--- src/rtl/led_share_arbiter.sv ---
// Round-robin arbiter sharing one registered LED bank between N_REQ requesters.
// A grant is released when its owner drops req or after MAX_HOLD writes.
module led_share_arbiter #(
  parameter int unsigned N_REQ     = 4,
  parameter int unsigned WIDTH     = 8,
  parameter int unsigned MAX_HOLD  = 16,
  parameter logic [WIDTH-1:0] RESET_VAL = '0
) (
  input  logic                   sys_clk,
  input  logic                   sys_rst,
  input  logic [N_REQ-1:0]       req,
  input  logic [N_REQ*WIDTH-1:0] wr_data,
  output logic [N_REQ-1:0]       gnt,
  output logic [WIDTH-1:0]       led_out,
  output logic                   busy,
  output logic                   timeout
);

  localparam int unsigned IdxW  = (N_REQ > 1) ? $clog2(N_REQ) : 1;
  localparam int unsigned HoldW = (MAX_HOLD > 1) ? $clog2(MAX_HOLD) : 1;

  typedef enum logic [1:0] {
    StIdle,
    StGrant,
    StRelease
  } state_e;

  state_e            r_state, w_state_next;
  logic [N_REQ-1:0]  r_gnt, w_gnt_next;
  logic [IdxW-1:0]   r_owner, w_owner_next;
  logic [IdxW-1:0]   r_last, w_last_next;
  logic [HoldW-1:0]  r_hold, w_hold_next;
  logic [WIDTH-1:0]  r_led, w_led_next;
  logic              r_timeout, w_timeout_next;

  logic              w_any;
  logic [IdxW-1:0]   w_winner;
  logic [IdxW-1:0]   w_idx;
  logic              w_owner_req;
  logic [WIDTH-1:0]  w_owner_data;

  // Rotating search: first set req bit starting just after the last winner.
  always_comb begin
    w_any    = 1'b0;
    w_winner = '0;
    w_idx    = '0;
    for (int unsigned i = 1; i <= N_REQ; i++) begin
      w_idx = IdxW'((32'(r_last) + i) % N_REQ);
      if (!w_any && req[w_idx]) begin
        w_any    = 1'b1;
        w_winner = w_idx;
      end
    end
  end

  always_comb begin
    w_owner_req  = 1'b0;
    w_owner_data = '0;
    for (int unsigned i = 0; i < N_REQ; i++) begin
      if (r_owner == IdxW'(i)) begin
        w_owner_req  = req[i];
        w_owner_data = wr_data[i*WIDTH +: WIDTH];
      end
    end
  end

  always_comb begin
    w_state_next   = r_state;
    w_gnt_next     = '0;
    w_owner_next   = r_owner;
    w_last_next    = r_last;
    w_hold_next    = r_hold;
    w_led_next     = r_led;
    w_timeout_next = 1'b0;
    unique case (r_state)
      StIdle: begin
        if (w_any) begin
          w_state_next = StGrant;
          w_gnt_next   = {{(N_REQ-1){1'b0}}, 1'b1} << w_winner;
          w_owner_next = w_winner;
          w_hold_next  = '0;
        end
      end
      StGrant: begin
        w_gnt_next = r_gnt;
        if (w_owner_req) begin
          w_led_next  = w_owner_data;
          w_hold_next = r_hold + 1'b1;
          // Last permitted write: force release so others are not starved.
          if (r_hold == HoldW'(MAX_HOLD - 1)) begin
            w_state_next   = StRelease;
            w_gnt_next     = '0;
            w_timeout_next = 1'b1;
          end
        end else begin
          w_state_next = StRelease;
          w_gnt_next   = '0;
        end
      end
      StRelease: begin
        w_last_next  = r_owner;
        w_state_next = StIdle;
      end
      default: begin
        w_state_next = StIdle;
      end
    endcase
  end

  always_ff @(posedge sys_clk) begin
    if (sys_rst) begin
      r_state   <= StIdle;
      r_gnt     <= '0;
      r_owner   <= '0;
      r_last    <= IdxW'(N_REQ - 1);
      r_hold    <= '0;
      r_led     <= RESET_VAL;
      r_timeout <= 1'b0;
    end else begin
      r_state   <= w_state_next;
      r_gnt     <= w_gnt_next;
      r_owner   <= w_owner_next;
      r_last    <= w_last_next;
      r_hold    <= w_hold_next;
      r_led     <= w_led_next;
      r_timeout <= w_timeout_next;
    end
  end

  assign gnt     = r_gnt;
  assign led_out = r_led;
  assign busy    = (r_state == StGrant);
  assign timeout = r_timeout;

endmodule

--- config.mk ---
export PLATFORM = asap7
export DESIGN_NAME = led_share_arbiter
export DESIGN_NICKNAME = d
export VERILOG_FILES = /design/src/rtl/led_share_arbiter.sv
export SDC_FILE = /design/constraint.sdc
export NUM_CORES = 1
export LEC_CHECK = 0
export CAP_MARGIN = 20
export CORE_UTILIZATION = 45
export CORNER = TC
export DETAILED_ROUTE_END_ITERATION = 16
export DONT_BUFFER_PORTS = 1
export HOLD_SLACK_MARGIN = 12.0
export PLACE_DENSITY = 0.73
export SLEW_MARGIN = 20
export SYNTH_ARGS = -nofsm -noshare
export SYNTH_HDL_FRONTEND = slang
export SYNTH_SLANG_ARGS = --single-unit
--- constraint.sdc ---
# times in ps, capacitances in fF
create_clock -name sys_clk -period 290 [get_ports sys_clk]
set_input_delay 29 -clock sys_clk [delete_from_list [all_inputs] [get_ports sys_clk]]
set_output_delay 29 -clock sys_clk [all_outputs]
set_load 5 [all_outputs]
==> results.cfg, run 1 <==
[outcome]
status = finished clean

[cells_and_area]
antenna_cells = 0
fin_cells = 251
final_area_um2 = 23.9
drive_gt1_share_pct = 24.4
multi_input_area_um2 = 12.7
final_core_util_pct = 50.8
nets = 240
area_delta_synth_final_pct = 8.11
regArea_um2 = 6.71
n_fill_cell = 260

[synthesis]
synth.ff_latch_count = 23
ys.flop_type = DFFHQNx1
synthTopCellsByArea = DFFHQNx1, NAND2x1, OA211x2
synth_top_area_share_pct = 30.3
yosys-top-cells-count = INVx1, NAND2x1, DFFHQNx1
yosysUniqueCellTypes = 23
synth_top_area_cell = DFFHQNx1
avgSynthCellArea_um2 = 0.111
syn_nets = 237
yosys_warnings = 1
syn_area_um2 = 22.1
async_flop_share_pct = 0
seq_area_frac_synth_pct = 30.3
synth_most_common_cell = INVx1
netlist_instances = 199

[clocking]
ctsLongestPathBuffers = 2
cts.clk_slew.worst_paths_ps = 39
cts_tree = built
cts_htree_levels = 1
cts.sinks = 23
root_buffer = BUFx2
cts_setup_buffers = 0
cts_made_buffers = 3
clock_latency_ps = 49

[worst_setup_path]
crit_path_top_delay_cell = DFFHQNx1
cpPeakStageDelay_ps = 71
cp_num_buf_inv = 2
critPathTopFamily = simple AND/OR/NAND/NOR gates
cp_cell_sequence = BUFx3 > OA211x2 > OR4x2 > BUFx6f > OR3x1 > AOI21x1
crit_path_max_fanout = 11
endpoint_kind = register
crit_arrival_ps = 310
worst_setup_path_start_kind = register
critical_path_class = register to register
worst-endpoint-required_ps = 324

[global_route]
grt_overflow = 0
track_usage_pct = 6.46
grt_start_max_net_pins = 34
grt_pass1_wl_um = 645
first_global_vias = 1453

[drt]
wl_m4_um = 39
highest_layer = M5
route.detailed.drc = 0
vias = 1612
drt-m2-wl_um = 170
vias_per_cell = 6.42
wl_um = 413
wl_m3_um = 169
dr.pass1.iters = 2
antenna_left = 0
dr.first_iter.drc_count = 63
detail_route.wl_per_cell_um = 1.65

[place]
dpl.cell_count = 246
gp_congestion = 0.492
dp_slack_ps = 21.9
dp_hpwl_um = 337
io_buffer_count = 0
place_area_um2 = 23.4

[die]
die_x_um = 9.01
fp.dieH_um = 9.01
initial_core_util_pct = 47.0
ios = 52
die_area_um2 = 81.1
num_rows = 25
core_um2 = 47.0

[power_and_ir_drop]
leakagePower_nw = 19.5
total_power_mw = 0.263
vdd_drop_max_mv = 2.28
cellPowerDensity_nw_per_um2 = 11000

[timing]
fin_worst_skew_ps = 4.22
tightest_slew_ps = 104
min_period_ps = 276
slew_headroom_pct = 67.6
setup_slack_ps = 14.3
final_hold_viol_count = 0
setup_viol_count_final = 0
finalSetupTns_ps = 0
fmax_ghz = 3.63
rsz0062_at_grt = no
report.final.slew_viol_count = 0
worst_hold_slack_ps = 13.7
finalCritPeriodShare_pct = 95.1

[run]
timing.max_cap.violations = 0

[worst_hold_path]
hold_class = input port to register
==> routing by layer <==
metal | vias to the layer above | GRT usage, %
M1 | 664 | -
M2 | 794 | 15.5
M3 | 114 | 10.3
M4 | 40 | 2.60
M5 | 0 | 3.65
M6 | 0 | 0
M7 | - | 0
==> cell usage in the layout (no fill, tap or decap), types with 2 or more instances in the layout <==
cell       n
AO32x1     2
NOR2x1     7
AND3x1     6
INVx1     38
OR3x1     15
AOI21x1   12
NAND2x1   34
DFFHQNx1  23
BUFx6f     3
AOI211x1   2
AND2x2     4
BUFx2      4
OR2x2      3
OA21x2     5
AO21x1     8
NAND3x1    2
OA211x2   22
BUFx3      4
==> cells by family (layout without fill, tap and decap cells) <==
logic type / Yosys count / in the layout / share of synthesized area, %
AOI/OAI and AO/OA: 54 / 54 / 27.8
buffers and inverters: 49 / 51 / 12.1
DFF: 23 / 23 / 30.3
and+or+nand+nor: 73 / 73 / 29.7
==> path summary, 6_finish.rpt <==
check | startpoint | end | slack, ps | cells past startpoint
hold / removal | wr_data[30] | led_out[6] | 14 | 4
setup reg to reg | r_owner[0] | r_hold[3] | 14 | 6
hold reg to reg | gnt[3] | gnt[3] | 66 | 2
setup / recovery | r_owner[0] | r_hold[3] | 14 | 6
==> state kept, by name, summed over array words and instances, names as in the netlist <==
| signal | cells |
|---|---|
| led_out | 8 |
| r_state | 2 |
| gnt | 4 |
| r_owner | 2 |
| timeout | 1 |
| r_hold | 4 |
| r_last | 2 |
==> worst reg2reg max path, stage by stage, from the launching register on <==
cell      delay (ps)
DFFHQNx1          71
BUFx3             32
OA211x2           32
OR4x2             52
BUFx6f            27
OR3x1             34
AOI21x1           12
==> power breakdown <==
group | switching [mW] | internal [mW] | leakage, nW
logic | 0.0536 | 0.0415 | 13.9
registers | 0.00762 | 0.107 | 5.09
clock network | 0.0287 | 0.0252 | 0.512
total | 0.0899 | 0.173 | 19.5
==> repair_timing <==
action / in CTS / in global routing
hold buffers: 1 / 0
hold endpoints to repair: 20 / 0
gates resized for setup: 0 / 0
==> area by class of cell <==
class                   instances  share of cell area [%]
inverters                      39                    7.20
clock buffers                   4                    1.77
flip-flops and latches         23                    28.1
well taps                      50                    6.10
multi-input cells             127                    53.3
repair buffers                  8                    3.60
Power figures use the tool's default switching activity.
==> inputs of run 2 (changes only) <==
--- a/config.mk
+++ b/config.mk
@@ -14,2 +14,3 @@
 export PLACE_DENSITY = 0.73
+export SKIP_LAST_GASP = 1
 export SLEW_MARGIN = 20
==> constraint.sdc (replaced) <==
# times in ps, capacitances in fF
create_clock -name sys_clk -period 290 [get_ports sys_clk]
set_input_delay 0 -clock sys_clk [delete_from_list [all_inputs] [get_ports sys_clk]]
set_output_delay 0 -clock sys_clk [all_outputs]
set_load 5 [all_outputs]
==> results.cfg, run 2 (synthesis results as in run 1) <==
[outcome]
status = finished clean

[clocking]
cts.sinks = 23
clock_latency_ps = 50
cts_tree = built
cts.clk_slew.worst_paths_ps = 40
ctsLongestPathBuffers = 2
root_buffer = BUFx2
cts_htree_levels = 1
cts_made_buffers = 3

[timing]
tightest_slew_ps = 87.9
fmax_ghz = 3.47
report.final.slew_viol_count = 0
slew_headroom_pct = 72.5
worst_hold_slack_ps = 12.5
setup_viol_count_final = 0
fin_worst_skew_ps = 4.08
min_period_ps = 288
final_hold_viol_count = 0
setup_slack_ps = 1.65
finalCritPeriodShare_pct = 99.4

[global_route]
grt_overflow = 0
track_usage_pct = 9.25
grt_start_max_net_pins = 34
first_global_vias = 2032
grt_pass1_wl_um = 917

[power_and_ir_drop]
vdd_drop_max_mv = 2.62
leakagePower_nw = 25.7
cellPowerDensity_nw_per_um2 = 10000
total_power_mw = 0.297

[worst_setup_path]
worst_setup_path_start_kind = register
cp_cell_sequence = BUFx3 > NAND2x1 > OA211x2 > OR4x2 > BUFx6f > OR3x1 > AOI21x1
endpoint_kind = register
critical_path_class = register to register
critPathTopFamily = simple AND/OR/NAND/NOR gates
cpPeakStageDelay_ps = 72
worst-endpoint-required_ps = 325
crit_path_top_delay_cell = DFFHQNx1
crit_arrival_ps = 323
crit_path_max_fanout = 10
cp_num_cells = 7
cp_num_buf_inv = 2
ff2ff_path_depth = 7

[cells_and_area]
area_delta_synth_final_pct = 34.2
final_area_um2 = 29.7
drive_gt1_share_pct = 45.5
fin_cells = 329
final_common_cell = BUFx2
largest_register_ffs = 8
antenna_cells = 0
layout_common_cells = BUFx2, INVx1, NAND2x1, DFFHQNx1, OA211x2
nets = 318
n_fill_cell = 212

[drt]
dr.first_iter.drc_count = 66
wl_um = 593
dr.pass1.iters = 2
detail_route.wl_per_cell_um = 1.80
antenna_left = 0
vias = 2119
route.detailed.drc = 0
vias_per_cell = 6.44

[die]
initial_core_util_pct = 47.0
fp.dieH_um = 9.01
num_rows = 25
core_um2 = 47.0
die_x_um = 9.01
die_area_um2 = 81.1
ios = 52

[worst_hold_path]
hold_depth = 5
hold_class = input port to register

[place]
dp_slack_ps = 21.9
place_area_um2 = 23.4
dp_hpwl_um = 337
io_buffer_count = 0
gp_congestion = 0.492
dpl.cell_count = 246

[run]
timing.max_cap.violations = 0
[run 2: changes by cell type in the layout (fill, tap and decap cells not counted), sizes merged]
cell,previous run,this run
BUF,12,90
[run 2: per-layer routing]
layer / up-vias / GRT usage, % / wire, µm
M2: 1072 / 18.5 / 197
M4: 48 / 2.81 / 61
M7: - / 0 / 0
M3: 179 / 18.5 / 281
M5: 0 / 5.51 / 53
M1: 820 / - / -
M6: 0 / 0 / 0
[run 2: worst min-delay path, cell delays in order]
cell    delay [ps]
BUFx2           13
BUFx2           16
BUFx2           21
NOR2x1          12
AO32x1          19
[run 2: layout make-up]
type | instances | area (µm²) | area share (%)
Sequential cell | 23 | 6.71 | 22.6
Tap cell | 50 | 1.46 | 4.91
Timing Repair Buffer | 86 | 6.63 | 22.4
Inverter | 39 | 1.72 | 5.80
Multi-Input combinational cell | 127 | 12.7 | 42.9
Clock buffer | 4 | 0.423 | 1.43
[run 2: path summary, 6_finish.rpt]
kind	startpoint	to	slack (ps)
setup / recovery	r_owner[0]	led_out[1]	2
hold / removal	sys_rst	gnt[0]	12
hold reg to reg	gnt[3]	gnt[3]	66
setup reg to reg	r_owner[0]	led_out[1]	2
[run 2: stage by stage]
stage          util [%]  setup TNS, ps
2_1_floorplan         -              0
3_3_place_gp       49.8              0
3_5_place_dp       49.8              0
4_1_cts            62.6              0
5_1_grt            63.1          -5.92
6_report           63.1              0
[run 2: repair_timing]
item,in CTS,in global routing
gates resized for setup,0,1
endpoints found under the setup margin,0,3
endpoints found under the hold margin,23,0
hold buffers,77,0
setup buffers,0,2
[run 2: report_power, final]
part	internal, mW	leakage, nW	switching (mW)
logic	0.0624	20.1	0.0659
registers	0.107	5.09	0.00774
clock network	0.0252	0.512	0.0295
==> inputs of run 3 (changes only) <==
Settings changed: PLACE_DENSITY 0.73 to 0.72, RECOVER_POWER set to 25.
==> results.cfg, run 3 (synthesis results as in run 1) <==
[outcome]
status = finished clean

[die]
initial_core_util_pct = 47.0
core_um2 = 47.0
die_x_um = 9.01
fp.dieH_um = 9.01
num_rows = 25
ios = 52
die_area_um2 = 81.1

[drt]
wl_um = 542
route.detailed.drc = 0
vias_per_cell = 6.26
antenna_left = 0
detail_route.wl_per_cell_um = 1.65
dr.first_iter.drc_count = 57
vias = 2060
dr.pass1.iters = 3

[place]
dp_slack_ps = 8.50
dp_hpwl_um = 332
io_buffer_count = 0
gp_congestion = 0.488

[clocking]
cts_htree_levels = 1
cts.clk_slew.worst_paths_ps = 42
ctsLongestPathBuffers = 2
cts.sinks = 23
cts_setup_buffers = 0
cts_tree = built
root_buffer = BUFx2
cts_made_buffers = 3
clock_latency_ps = 51

[power_and_ir_drop]
vdd_drop_max_mv = 2.30
leakagePower_nw = 24.9
sequentialPowerShare_pct = 40.6
cellPowerDensity_nw_per_um2 = 9600
total_power_mw = 0.282
power_frac_clock_pct = 15.4
switchingPower_mw = 0.101
p_int_mw = 0.181
swShare_pct = 35.8
combinationalPowerShare_pct = 44.0

[cells_and_area]
layout_common_cells = BUFx2, INVx1, NAND2x1, OA211x2, DFFHQNx1
final_common_cell = BUFx2
largest_register_ffs = 8
antenna_cells = 0
area_delta_synth_final_pct = 32.7
nets = 318
drive_gt1_share_pct = 45.9

[worst_setup_path]
crit_path_max_fanout = 18
endpoint_kind = register
critical_path_class = register to register
ff2ff_path_depth = 5
cp-startpoint = r_owner[0]
worst-endpoint-required_ps = 340
reg2reg_slack_ps = 3
reg2reg_from = r_owner[0]
worst_setup_path_start_kind = register
reg2reg_to = r_hold[2]
crit_arrival_ps = 336

[global_route]
first_global_vias = 1986
grt_start_max_net_pins = 32
grt_overflow = 0
track_usage_pct = 8.66
grt_pass1_wl_um = 877

[worst_hold_path]
hp-start = req[3]
hold_depth = 5
hold_class = input port to register
min_to = gnt[3]

[timing]
finalSetupTns_ps = 0
fmax_ghz = 3.49
min_period_ps = 287
setup_slack_ps = 3.50
worst_hold_slack_ps = 12.9
finalCritPeriodShare_pct = 98.8
fin_worst_skew_ps = 5.55
slew_headroom_pct = 74.7
final_hold_viol_count = 0
tightest_slew_ps = 81.0
setup_viol_count_final = 0
report.final.slew_viol_count = 0

[run]
timing.max_cap.violations = 0
## run 3: how the worst max path moves through the flow
stage | end | slack, ps | cells after the start
after detailed placement | r_hold[2] | 8 | 5
after global routing | r_hold[2] | -0.06 | 5
after floorplan | gnt[1] | 20 | 6
after CTS | led_out[2] | 4 | 7
final | r_hold[2] | 3 | 5
after global placement | r_hold[2] | 11 | 5
## run 3: repair_timing
action | in CTS | in global routing
setup endpoints to repair | 0 | 9
hold buffers | 78 | 0
gates resized for setup | 0 | 3
endpoints found under the hold margin | 23 | 0
## run 3: power groups by stage
stage	combinational [mW]	sequential (mW)	clock, mW
floorplan	0.0898	0.116	0
global placement	0.0915	0.119	0
detailed placement	0.0918	0.118	0
CTS	0.121	0.114	0.0431
global route	0.129	0.115	0.0454
finish	0.124	0.114	0.0435
## run 3: layout make-up
class / instances / area (µm²)
Sequential cell: 23 / 6.72
Fill cell: 249 / 17.7
Clock buffer: 4 / 0.292
Multi-Input combinational cell: 127 / 12.7
Tap cell: 50 / 1.46
Timing Repair Buffer: 86 / 6.42
Inverter: 39 / 1.72
## run 3: worst max-delay path, cell delays in order (launching register included)
cell and delay, ps:
DFFHQNx2 79, NAND2x1 15, OA211x2 36, OR4x2 74
OR3x1 37, AO33x2 41
## run 3: layer usage
metal | part of all wire [%] | up-vias | routed length, µm | track usage, %
M2 | 33 | 1047 | 179 | 18.3
M4 | 11 | 42 | 57 | 2.24
M1 | - | 820 | - | -
M3 | 47 | 151 | 256 | 17.1
M7 | 0 | - | 0 | 0
M5 | 8.9 | 0 | 48 | 4.63
M6 | 0 | 0 | 0 | 0
## run 3: metrics by stage
step / util, % / area [µm²] / std cells
detailed placement: 49.6 / 23.3 / 247
global placement: 49.6 / 23.3 / 247
floorplan: - / 22.1 / 199
finish: 62.4 / 29.3 / 329
global route: 62.4 / 29.3 / 329
CTS: 62.3 / 29.3 / 329
